**config.mk**
```make
export PLATFORM = ihp-sg13g2
export DESIGN_NAME = signed_mac_acc
export DESIGN_NICKNAME = d
export VERILOG_FILES = /design/src/rtl/signed_mac_pkg.sv /design/src/rtl/signed_mac_acc_mul.sv /design/src/rtl/signed_mac_acc.sv
export SDC_FILE = /design/constraint.sdc
export NUM_CORES = 1
export LEC_CHECK = 0
export BUFFER_PORTS_ARGS = -buffer_cell sg13g2_buf_1
export CORE_ASPECT_RATIO = 0.75
export CORE_UTILIZATION = 50
export CTS_BUF_LIST = sg13g2_buf_8 sg13g2_buf_16
export DETAILED_ROUTE_END_ITERATION = 8
export GPL_TIMING_DRIVEN = 0
export PLACE_DENSITY_LB_ADDON = 0.08
export SYNTH_ARGS = -nofsm -noshare
export SYNTH_HDL_FRONTEND = slang
export SYNTH_SLANG_ARGS = --single-unit
```
**constraint.sdc**
```tcl
create_clock -name clk -period 6.39 [get_ports clk]
set_input_delay 0.639 -clock clk [delete_from_list [all_inputs] [get_ports clk]]
set_output_delay 0.639 -clock clk [all_outputs]
set_load 0.02 [all_outputs]
```
**src/rtl/signed_mac_pkg.sv**
```systemverilog
// signed_mac_pkg
// Shared definitions for the signed multiply-accumulate slice:
//   - state_t      : control states ACCUM / DRAIN / HOLD
//   - DEF_*        : default operand, accumulator and run-length parameters
//   - sat_max/min  : two's-complement limits for an arbitrary width (<= 64)
package signed_mac_pkg;

  localparam int DEF_W     = 8;
  localparam int DEF_ACC_W = 24;
  localparam int DEF_LEN   = 4;

  typedef enum logic [1:0] {
    ACCUM = 2'd0,
    DRAIN = 2'd1,
    HOLD  = 2'd2
  } state_t;

  // Largest positive value representable in 'width' signed bits.
  function automatic logic signed [63:0] sat_max(input int width);
    return (64'sd1 <<< (width - 1)) - 64'sd1;
  endfunction

  // Most negative value representable in 'width' signed bits.
  function automatic logic signed [63:0] sat_min(input int width);
    return -(64'sd1 <<< (width - 1));
  endfunction

endpackage

```
**src/rtl/signed_mac_acc_mul.sv**
```systemverilog
// signed_mul_stage
// Registered W x W signed multiplier with a valid bit.
//   clk, rst_n : clock, asynchronous active-low reset
//   clr        : synchronous clear, drops p_valid (and p) this edge
//   en         : operand pair accepted this cycle
//   a, b       : signed operands (two's complement, W bits)
//   p          : registered 2W-bit signed product
//   p_valid    : p holds a product that has not yet been accumulated
module signed_mul_stage #(
  parameter int W = 8
) (
  input  logic           clk,
  input  logic           rst_n,
  input  logic           clr,
  input  logic           en,
  input  logic [W-1:0]   a,
  input  logic [W-1:0]   b,
  output logic [2*W-1:0] p,
  output logic           p_valid
);

  // Sign-extend to full product width so the multiply is exact.
  logic signed [2*W-1:0] a_x, b_x;
  assign a_x = (2*W)'($signed(a));
  assign b_x = (2*W)'($signed(b));

  always_ff @(posedge clk or negedge rst_n) begin
    if (!rst_n) begin
      p       <= '0;
      p_valid <= 1'b0;
    end else if (clr) begin
      p       <= '0;
      p_valid <= 1'b0;
    end else begin
      p_valid <= en;
      if (en) p <= a_x * b_x;
    end
  end

endmodule

```
**src/rtl/signed_mac_acc.sv**
```systemverilog
// signed_mac_acc
// Registered signed multiply-accumulate: LEN operand pairs are multiplied
// (one registered stage) and summed into an ACC_W-bit accumulator; the
// dot product is then offered on a valid/ready port.
//   clk, rst_n          : clock, asynchronous active-low reset
//   clr                 : synchronous abort, highest priority, drops any result
//   a, b, in_valid      : signed operand pair and its valid
//   in_ready            : pair accepted when in_valid && in_ready
//   acc_out, out_valid  : accumulated result and its valid
//   out_ready           : downstream takes the result
//   ovf                 : sticky overflow flag for the current result
// Compile option: SIGNED_MAC_SAT_EN defined -> saturating accumulate with
// sticky ovf; undefined -> wrap modulo 2^ACC_W, ovf tied low.
module signed_mac_acc
  import signed_mac_pkg::*;
#(
  parameter int W     = DEF_W,
  parameter int ACC_W = DEF_ACC_W,
  parameter int LEN   = DEF_LEN
) (
  input  logic             clk,
  input  logic             rst_n,
  input  logic             clr,
  input  logic [W-1:0]     a,
  input  logic [W-1:0]     b,
  input  logic             in_valid,
  output logic             in_ready,
  output logic [ACC_W-1:0] acc_out,
  output logic             out_valid,
  input  logic             out_ready,
  output logic             ovf
);

  localparam int               CNT_W    = $clog2(LEN + 1);
  localparam logic [CNT_W-1:0] CNT_LAST = CNT_W'(LEN - 1);

  state_t           state;
  logic [CNT_W-1:0] cnt;
  logic [ACC_W-1:0] acc;
  logic [2*W-1:0]   p;
  logic             p_valid;
  logic             accept;
  logic             res_take;

  // in_ready is gated by rst_n so every output reads 0 while reset is held.
  assign in_ready = rst_n && !clr && (state == ACCUM);
  assign accept   = in_valid && in_ready;
  assign res_take = out_valid && out_ready;
  assign acc_out  = acc;

  signed_mul_stage #(.W(W)) u_mul (
    .clk     (clk),
    .rst_n   (rst_n),
    .clr     (clr),
    .en      (accept),
    .a       (a),
    .b       (b),
    .p       (p),
    .p_valid (p_valid)
  );

  // Control: cnt counts accepts; DRAIN waits for the final product to be
  // folded into acc (p_valid low) before presenting the result.
  always_ff @(posedge clk or negedge rst_n) begin
    if (!rst_n) begin
      state     <= ACCUM;
      cnt       <= '0;
      out_valid <= 1'b0;
    end else if (clr) begin
      state     <= ACCUM;
      cnt       <= '0;
      out_valid <= 1'b0;
    end else begin
      case (state)
        ACCUM: begin
          if (accept) begin
            cnt <= cnt + 1'b1;
            if (cnt == CNT_LAST) state <= DRAIN;
          end
        end
        DRAIN: begin
          if (!p_valid) begin
            state     <= HOLD;
            out_valid <= 1'b1;
          end
        end
        HOLD: begin
          if (out_ready) begin
            state     <= ACCUM;
            cnt       <= '0;
            out_valid <= 1'b0;
          end
        end
        default: begin
          state     <= ACCUM;
          cnt       <= '0;
          out_valid <= 1'b0;
        end
      endcase
    end
  end

  // One guard bit above the accumulator: overflow shows up as the top two
  // bits of the sum disagreeing.
  logic signed [ACC_W:0] sum;
  logic [ACC_W-1:0]      acc_nxt;
  assign sum = (ACC_W+1)'($signed(acc)) + (ACC_W+1)'($signed(p));

`ifdef SIGNED_MAC_SAT_EN
  localparam logic [ACC_W-1:0] ACC_MAX = ACC_W'(sat_max(ACC_W));
  localparam logic [ACC_W-1:0] ACC_MIN = ACC_W'(sat_min(ACC_W));

  logic ovf_evt;
  logic ovf_q;
  assign ovf_evt = sum[ACC_W] ^ sum[ACC_W-1];
  // Guard bit carries the true sign: set -> clamp low, clear -> clamp high.
  assign acc_nxt = ovf_evt ? (sum[ACC_W] ? ACC_MIN : ACC_MAX) : sum[ACC_W-1:0];
  assign ovf     = ovf_q;

  always_ff @(posedge clk or negedge rst_n) begin
    if (!rst_n)                 ovf_q <= 1'b0;
    else if (clr || res_take)   ovf_q <= 1'b0;
    else if (p_valid && ovf_evt) ovf_q <= 1'b1;
  end
`else
  // Wrap build: the guard bit plays no part in the result.
  logic unused_sum_msb;
  assign unused_sum_msb = sum[ACC_W];
  assign acc_nxt        = sum[ACC_W-1:0];
  assign ovf            = 1'b0;
`endif

  always_ff @(posedge clk or negedge rst_n) begin
    if (!rst_n)               acc <= '0;
    else if (clr || res_take) acc <= '0;
    else if (p_valid)         acc <= acc_nxt;
  end

endmodule

```
==> results of run 1 <==
per-layer routing:
layer | up-vias | GRT usage | part of all wire
Metal1 | 3180 | - | -
Metal2 | 2815 | 0.219 | 0.47
Metal3 | 216 | 0.173 | 0.49
Metal4 | 16 | 0.00342 | 0.037
Metal5 | - | 0 | 0.0036
worst paths after layout:
check                         endpoint  slack (ns)
max                        u_mul.p[14]        2.95
min                             cnt[2]        0.30
max reg2reg                acc_out[23]        3.76
min reg2reg                     cnt[2]        0.30
max in group asynchronous  u_mul.p[12]        5.27
min in group asynchronous  acc_out[20]        0.82
power groups by stage:
stage | logic (W) | registers, W | clock network, W
2_1_floorplan | 0.000409 | 0.000457 | 0
3_3_place_gp | 0.000483 | 0.000459 | 0
3_5_place_dp | 0.000504 | 0.000460 | 0
4_1_cts | 0.000506 | 0.000456 | 0.000181
5_1_grt | 0.000568 | 0.000458 | 0.000192
6_report | 0.000510 | 0.000455 | 0.000178
layout make-up:
type / count / area (um^2)
fill: 1292 / 9490
multi-input combinational: 742 / 7560
sequential: 47 / 2300
buffer: 65 / 720
timing repair buffer: 80 / 581
clock buffer: 9 / 212
inverter: 25 / 138
tie: 1 / 7.26
clock inverter: 1 / 5.44
sequential cells by signal (all words and copies together), names as in the netlist:
signal,cells
out_valid,1
state,2
u_mul.p_valid,1
u_mul.p,16
acc_out,24
cnt,3
cell usage in the layout (no fill, tap or decap), types with 5 or more instances in the layout:
cell	netlist	layout
dfrbpq_1	47	47
and3_1	10	10
buf_1	33	113
a22oi_1	29	29
o21ai_1	94	94
nand3_1	20	20
or2_1	17	17
xnor2_1	97	97
and2_1	24	24
nand2b_1	18	18
inv_1	24	25
nor3_1	20	20
nand3b_1	21	21
a221oi_1	11	11
nand4_1	12	12
mux2_1	7	7
buf_4	11	11
buf_2	15	15
a21oi_1	53	53
nor4_1	5	5
nor2b_1	15	15
nor2_1	92	92
nand2_1	121	121
buf_8	4	13
xor2_1	47	47
a21o_1	19	19
per-stage QoR:
| stage | worst slack [ns] | hold slack (ns) | cells |
|---|---|---|---|
| finish | 2.95 | 0.301 | 970 |
| global route | 2.59 | 0.310 | 970 |
| CTS | 2.94 | 0.298 | 970 |
| detailed placement | 2.76 | 0.290 | 960 |
| global placement | 3.19 | 0.286 | 913 |
| floorplan | 3.58 | 0.268 | 880 |
kinds of logic (layout without fill, tap and decap cells):
family / count (synthesis) / count (layout) / share of synthesized area
other: 1 / 1 / 0.000677
AO/OA/AOI/OAI: 207 / 207 / 0.192
buffers and inverters: 90 / 180 / 0.0800
AND/OR/NAND/NOR: 384 / 384 / 0.306
flip-flops: 47 / 47 / 0.215
XOR/XNOR: 144 / 144 / 0.195
multiplexers: 7 / 7 / 0.0118
worst max-delay path: cells and delay by family:
kind            cells  cell delay [ns]
compound gates      8             1.17
mux                 1             0.22
xor+xnor            4             0.69
buf+inv             4             0.63
simple gates        1             0.14
==> metrics, run 1 <==
status finished, final reports clean; worst hold start cnt[2]; final instance area 11500 um^2; Starting Density 0.510; post-cts resize count 0; final core occ 0.548; most frequent cell after synthesis nand2_1; Core ar. 21000 um^2; final setup TNS 0 ns; Worst path max stage delay 0.25 ns; die area 33000 um^2; Post-Syn Area per Cell 12.2 um^2; wire length on Metal4 880 um; Sw Share 0.333; io pins 48; Post-Syn Area 10700 um^2; DIE WIDTH 204 um; Max Freq 0.291 GHz; synthesized instance count 880; Via density 6.42; Pre-antenna DRT Iters 5; crit-path max FO 8; Slew Viols, Final 0; pins over their fanout limit 0; Fin. Hold Viols 0; final clock skew 0.00350 ns; DP Area 11300 um^2; Final Setup Violations 0; Tcrit/Tclk final 0.538; DRC viols 0; max cap viols 0; Antenna Diode Count 0; CP Data Required Time 6.43 ns; Critical R2R Launch acc_out[0]; routed vias 6227; total gr overflow 0; synth warn 1; Critical Path AT 3.48 ns; Die Ht 162 um; routability cong. 0.472; share of layout cells above drive strength 1 0.0474; Worst path slowest cell a221oi_1; Post-synth top cells nand2_1, xnor2_1, o21ai_1, nor2_1, a21oi_1; all-layer global routing usage 0.0979; Post-DP HPWL 19.9 mm; clk slew on worst S/H paths 0.03 ns; endpoint class of the critical path register; Post-CTS Hold Buffers 0; Synth area leaders dfrbpq_1, xnor2_1, nand2_1; Final Power 0.00114 W; H-tree Lvls 3; CTS Buffer Depth 2; critical path class primary input to register; Seq pwr share 0.398; postcts setup bufs 0; leakage 633 nW; WL Metal3 11.6 mm; Clk pwr share 0.156; syn nets 901; power density cells 99.2 nW/um^2; Rows 33; CP startpoint b[4]; CTS sink cnt 47; HP Class register to register; WL/cell 24.3 um; Nets 992; top cell type by total area after synthesis dfrbpq_1; WL final 23.6 mm; antenna violations before repair 0; Max IR drop VDD 0.00365 V; number of port buffers 33; first-pass GRT wire length 38.7 mm; Psw 0.000381 W; min Tclk post-route 3.44 ns; Seq/Total Area, Yosys 0.215; vias in the first global route 6188; Main synth FF type dfrbpq_1; TritonCTS clock tree built; Inserted Clock Buffers 9; worst skew pair latency 0.18 ns; cell depth of the worst flop-to-flop path 16; RSZ-0062 raised after global routing false; routed length on Metal2 11.0 mm; internal power 0.000762 W; Area Growth Syn to Fin 7.44%; largest net degree at the start of global routing 9; Worst Setup Start Kind primary input; Seq cells post-synth 47; Post-DRT Antenna Nets 0; Cell Chain, Critical Path buf_4 > buf_1 > buf_4 > buf_1 > a22oi_1 > o21ai_1 > xor2_1 > xnor2_1 > xnor2_1 > mux2_1 > a21oi_1 > or3_1 > a21o_1 > a22oi_1 > a221oi_1 > o21ai_1 > xnor2_1 > o21ai_1; Slew HR 0.835; CTS root buf buf_8; Netlist cell types 35; hold path cells 2; area share of the largest cell type after synthesis 0.215; Tapcells 0; Logic pwr share 0.446; Worst Tran Pin Value 0.414 ns; Iteration-0 DRC Markers 381
Power figures use the tool's default switching activity.
==> inputs of run 2 (changes only) <==
clock period = 2.9 ns   (was 6.39 ns; I/O delays follow)
==> run 2 against run 1 <==
Effect of this change:
- routed wire length rose by 1.7%
- utilization increased by 1.8 points
- final area up 3.3%
==> metrics, run 2 (synthesis gave the netlist of run 1 again) <==
Worst Tran Pin Value 0.409 ns (-0.00528 ns); DRC viols 0 (unchanged); DP Area 11300 um^2 (unchanged); most common library cell in the layout ignoring fill and taps nand2_1; DIE WIDTH 204 um (unchanged); Tcrit/Tclk final 0.950; vias in the first global route 6208 (+0.32%); crit-path max FO 8 (unchanged); Max Freq 0.363 GHz; Slew Viols, Final 0 (unchanged); largest net degree at the start of global routing 9 (unchanged); GR peak layer Metal2; total gr overflow 0 (unchanged); Iteration-0 DRC Markers 423 (+11%); GRT Metal3 Usage 0.173 (-0.000208); Final Power 0.00259 W (+130%); max cap viols 0 (unchanged); Fin. Hold Viols 0 (unchanged); Worst Setup Start Kind primary input; share of layout cells above drive strength 1 0.0840 (+0.0366); critical path class primary input to register; Area Growth Syn to Fin 10.9%; TritonCTS clock tree built; WL Metal3 11.7 mm (+0.38%); Post-DP HPWL 19.9 mm (unchanged); cell mode on critical path buf_2; final setup TNS 0 ns (unchanged); Nets 1022 (+3.0%); Metal2 usage 0.221 (+0.00123); io pins 48 (unchanged); Slew HR 0.837 (+0.00211); Post-DRT Antenna Nets 0 (unchanged); grt Metal4 use 0.00342 (unchanged); status finished, final reports clean; Die Ht 162 um (unchanged); Inserted Clock Buffers 9 (unchanged); CTS Buffer Depth 2 (unchanged); pre-CTS WS -0.381 ns (-3.14 ns); WL final 24.0 mm (+1.7%); final instance area 11900 um^2 (+3.3%); CTS root buf buf_8; worst hold margin 0.301 ns (+0.00000200 ns); Max IR drop VDD 0.00805 V (+120%); endpoint class of the critical path register; leakage 613 nW (-3.2%); routed vias 6314 (+1.4%); clk slew on worst S/H paths 0.03 ns (about the same); pins over their fanout limit 0 (unchanged); Core ar. 21000 um^2 (unchanged); CTS sink cnt 47 (unchanged); first-pass GRT wire length 38.8 mm (+0.30%); Final Setup Violations 0 (unchanged); min Tclk post-route 2.76 ns; Post-CTS Hold Buffers 0 (unchanged); wire length on Metal4 885 um (+0.57%); WL/cell 24.0 um (-1.3%); routability cong. 0.472 (unchanged); number of port buffers 33 (unchanged); Cell Chain, Critical Path buf_4 > buf_2 > buf_4 > buf_2 > nand2_1 > xnor2_1 > xnor2_1 > buf_2 > a21o_1 > a221oi_1 > buf_2 > o21ai_1 > and2_1 > a22oi_1 > a21o_2 > a22oi_1 > a221oi_1 > o21ai_1 > xnor2_1 > o21ai_1; H-tree Lvls 3 (unchanged); Rows 33 (unchanged); final clock skew 0.00260 ns (-0.000904 ns); Critical Path AT 2.80 ns (-0.68 ns); worst skew pair latency 0.17 ns (about the same); CP Data Required Time 2.94 ns (-3.49 ns); HP Class register to register; routed length on Metal2 11.4 mm (+3.6%); antenna violations before repair 0 (unchanged); commonest cells after routing, fill and taps aside nand2_1, buf_1, xnor2_1, o21ai_1, nor2_1; RSZ-0062 raised after global routing true; all-layer global routing usage 0.0981 (+0.000208); Via density 6.31 (-1.6%); Tapcells 0 (unchanged); number of flip-flops under the largest register name 24 (unchanged); power density cells 217 nW/um^2 (+120%); setup ws final 0.144 ns (-2.81 ns); Starting Density 0.510 (unchanged); Antenna Diode Count 0 (unchanged); Pre-antenna DRT Iters 5 (unchanged); die area 33000 um^2 (unchanged); Worst path max stage delay 0.22 ns (-0.03 ns); Worst path slowest cell a221oi_1
## run 2: cell count changes in the layout (fill, tap and decap cells not counted), sizes merged
cell / previous run / this run
buf: 154 / 184
## run 2: where the power goes
group | switching [W] | internal, W | total, W
Combinational | 0.000664 | 0.000527 | 0.00119
Clock | 0.000161 | 0.000229 | 0.000391
Sequential | 0.0000375 | 0.000966 | 0.00100
Total | 0.000863 | 0.00172 | 0.00259
## run 2: routing by layer
metal   part of all wire  vias up
Metal1                 -     3241
Metal2              0.48     2853
Metal3              0.49      214
Metal4             0.037        6
Metal5            0.0020        -
## run 2: path summary, 6_finish.rpt
| check | startpoint | end | slack [ns] | depth (start not counted) |
|---|---|---|---|---|
| min | cnt[2] | cnt[2] | 0.30 | 2 |
| max | a[3] | u_mul.p[14] | 0.14 | 20 |
| max in group asynchronous | rst_n | u_mul.p[12] | 2.13 | 3 |
| max reg2reg | acc_out[0] | acc_out[23] | 0.32 | 17 |
| min in group asynchronous | rst_n | acc_out[20] | 0.47 | 2 |
| min reg2reg | cnt[2] | cnt[2] | 0.30 | 2 |
## run 2: final cells by class
class                   instances  area, um^2
plain buffers                  65         724
clock buffers                   9         212
clock inverters                 1        5.44
fillers                      1282        9110
inverters                      25         140
multi-input cells             742        7620
flip-flops and latches         47        2300
tie cells                       1        7.26
repair buffers                110         889
## run 2: timing repair
action,in CTS,in global routing
setup buffers,4,26
endpoints found under the hold margin,0,0
gates resized for setup,8,29
setup endpoints to repair,4,7
pin swaps,5,23
## run 2: critical path: cells and delay by family
kind / cells / cell delay, ns
compound gates: 9 / 1.14
buf+inv: 6 / 0.73
xor+xnor: 3 / 0.42
simple gates: 2 / 0.21
## run 2: per-stage QoR
stage	cells	utilization
detailed placement	960	0.538
floorplan	880	-
global route	1000	0.566
global placement	913	0.522
finish	1000	0.566
CTS	974	0.551
==> inputs of run 3 (changes only) <==
SYNTH_HIERARCHICAL = 1   (was not set)
clock period = 3.5 ns   (was 2.9 ns; I/O delays follow)
==> run 3 against run 2 <==
Effect of this change:
- clock power shrank 17%
- final area did not move
- global-route usage down 0.38 points
- sequential power decreased by 22%
- synthesized cell count rose by 4.3%
- die area grew 2.5%
- total power fell by 23%
- worst setup slack improved by 0.15 ns
- routed wire length fell by 3.9%
- critical path type unchanged
- critical endpoint is now u_mul/p[15]
- largest power group unchanged
- highest routed layer unchanged
==> metrics, run 3 <==
status finished, final reports clean; Nets 1035 (+1.3%); Worst Setup Start Kind primary input; share of layout cells above drive strength 1 0.0474 (-0.0366); most frequent cell after synthesis nand2_1; pins over their fanout limit 0 (unchanged); max cap viols 0 (unchanged); Post-DP HPWL 18.7 mm (-5.7%); Fin. Hold Viols 0 (unchanged); endpoint class of the critical path register; worst skew pair latency 0.18 ns (about the same); Clk pwr share 0.164 (+0.013); Post-Syn Area per Cell 12.0 um^2 (-1.2%); grt Metal4 use 0 (-0.00342); critical path class primary input to register; Max Freq 0.312 GHz; worst hold margin 0.313 ns (+0.0113 ns); Synth area leaders dfrbpq_1, xnor2_1, nand2_1; synthesized instance count 918 (+4.3%); syn nets 939 (+4.2%); final clock skew 0.00312 ns (+0.000526 ns); first-pass GRT wire length 38.3 mm (-1.2%); WL/cell 22.8 um (-5.1%); Metal2 usage 0.204 (-0.0164); clk slew on worst S/H paths 0.03 ns (about the same); commonest cells after routing, fill and taps aside nand2_1, buf_1, nor2_1, xnor2_1, o21ai_1; die area 33900 um^2 (+2.5%); Inserted Clock Buffers 9 (unchanged); Final Setup Violations 0 (unchanged); synth warn 4 (+3); all-layer global routing usage 0.0943 (-0.00377); Die Ht 164 um (+1.2%); Tapcells 0 (unchanged); HP Class register to register; CTS Buffer Depth 2 (unchanged); top cell type by total area after synthesis dfrbpq_1; Core ar. 21400 um^2 (+1.7%); Post-CTS Hold Buffers 0 (unchanged); Area Growth Syn to Fin 7.65%; Antenna Diode Count 0 (unchanged); pre-CTS WS 0.0254 ns (+0.406 ns); DRC viols 0 (unchanged); Post-Syn Area 11100 um^2 (+3.1%); crit-path max FO 8 (unchanged); GR peak layer Metal2; filler-free cell count of the finished design 1013 (+1.3%); CP Data Required Time 3.56 ns (+0.62 ns); vias in the first global route 6416 (+3.4%); DP Cell Count 999 (+4.1%); Seq/Total Area, Yosys 0.208 (-0.00638); GRT Metal3 Usage 0.175 (+0.00167); H-tree Lvls 3 (unchanged); area share of the largest cell type after synthesis 0.208 (-0.00638); number of port buffers 38 (+15%); Slew HR 0.843 (+0.00641); Post-synth top cells nand2_1, nor2_1, xnor2_1, o21ai_1, a21oi_1; Psw 0.000662 W (-23%); TritonCTS clock tree built; Sw Share 0.334 (about the same); min Tclk post-route 3.21 ns; routability cong. 0.469 (-0.53%); power density cells 167 nW/um^2 (-23%); Iteration-0 DRC Markers 321 (-24%); Seq pwr share 0.393 (+0.005); Logic pwr share 0.443 (-0.018); final setup TNS 0 ns (unchanged); antenna violations before repair 0 (unchanged); Main synth FF type dfrbpq_1; setup ws final 0.291 ns (+0.147 ns); routed vias 6227 (-1.4%); WL final 23.1 mm (-3.9%); Rows 33 (unchanged); RSZ-0062 raised after global routing false; CTS sink cnt 47 (unchanged); Tcrit/Tclk final 0.917; Starting Density 0.517 (+0.00678); Max IR drop VDD 0.00343 V (-57%); Via density 6.15 (-2.6%); Post-DRT Antenna Nets 0 (unchanged); largest net degree at the start of global routing 9 (unchanged); CTS root buf buf_8; Netlist cell types 41 (+17%); Critical Path AT 3.27 ns (+0.47 ns); io pins 48 (unchanged); internal power 0.00132 W (-23%); Worst Tran Pin Value 0.393 ns (-0.0161 ns); Seq cells post-synth 47 (unchanged); most common library cell in the layout ignoring fill and taps nand2_1; DIE WIDTH 207 um (+1.3%); Pre-antenna DRT Iters 4 (-1); number of flip-flops under the largest register name 24 (unchanged); Slew Viols, Final 0 (unchanged); total gr overflow 0 (unchanged); leakage 631 nW (+2.9%)
==> run 3: logic make-up (layout without fill, tap and decap cells) <==
| family | after synthesis | in the layout | share of synthesized area |
|---|---|---|---|
| other | 1 | 1 | 0.000656 |
| buffers and inverters | 84 | 179 | 0.0691 |
| xor gates and xnor gates | 130 | 130 | 0.171 |
| and+or+nand+nor | 433 | 433 | 0.334 |
| muxes | 17 | 17 | 0.0279 |
| DFF | 47 | 47 | 0.208 |
| AOI/OAI and AO/OA | 206 | 206 | 0.189 |
==> run 3: worst paths after layout <==
path | start | end | slack, ns | cells past startpoint
hold reg to reg | cnt[2] | cnt[2] | 0.31 | 2
min in group asynchronous | rst_n | acc_out[9] | 0.49 | 2
setup reg to reg | acc_out[4] | acc_out[18] | 1.39 | 11
max in group asynchronous | rst_n | cnt[1] | 2.40 | 4
setup / recovery | b[2] | u_mul/p[15] | 0.29 | 20
hold / removal | cnt[2] | cnt[2] | 0.31 | 2
==> run 3: repair_timing <==
action	4_1_cts	5_1_grt
endpoints found under the setup margin	0	4
setup buffers	0	4
endpoints found under the hold margin	0	0
resized for setup	0	1
==> run 3: critical path, cell delays in order <==
cell      delay (ns)
buf_1           0.11
buf_2           0.12
buf_1           0.20
nand2_1         0.13
o21ai_1         0.24
xor2_1          0.24
xor2_1          0.16
a22oi_1         0.15
or2_1           0.14
buf_2           0.09
a221oi_1        0.18
a221oi_1        0.07
buf_2           0.11
o21ai_1         0.13
a221oi_1        0.17
nor4_2          0.24
nor3_2          0.09
or3_1           0.16
and3_1          0.09
a21o_1          0.10
==> run 3: cell type report <==
cell class              instances  area (um^2)
fillers                      1313         9470
multi-input cells             786         7990
flip-flops and latches         47         2300
repair buffers                 85          621
plain buffers                  50          575
clock buffers                   9          212
inverters                      34          189
tie cells                       1         7.26
clock inverters                 1         5.44
==> run 3: per-stage QoR <==
stage	power [W]	util	instance area, um^2
finish	0.00199	0.557	11900
CTS	0.00198	0.555	11900
detailed placement	0.00165	0.545	11600
global route	0.00212	0.557	11900
floorplan	0.00149	-	11100
global placement	0.00163	0.530	11300
==> run 3: layer usage <==
| layer | vias to the layer above | wire length, um | part of all wire |
|---|---|---|---|
| Metal2 | 2813 | 11100 | 0.48 |
| Metal5 | - | 16 | 0.00069 |
| Metal1 | 3341 | - | - |
| Metal4 | 3 | 337 | 0.015 |
| Metal3 | 70 | 11600 | 0.50 |
==> run 3: power by group through the flow <==
| stage | combinational, W | clock, W | sequential [W] |
|---|---|---|---|
| 3_3_place_gp | 0.000844 | 0 | 0.000788 |
| 3_5_place_dp | 0.000867 | 0 | 0.000786 |
| 5_1_grt | 0.000980 | 0.000353 | 0.000782 |
| 4_1_cts | 0.000872 | 0.000332 | 0.000780 |
| 6_report | 0.000879 | 0.000326 | 0.000780 |
| 2_1_floorplan | 0.000706 | 0 | 0.000782 |
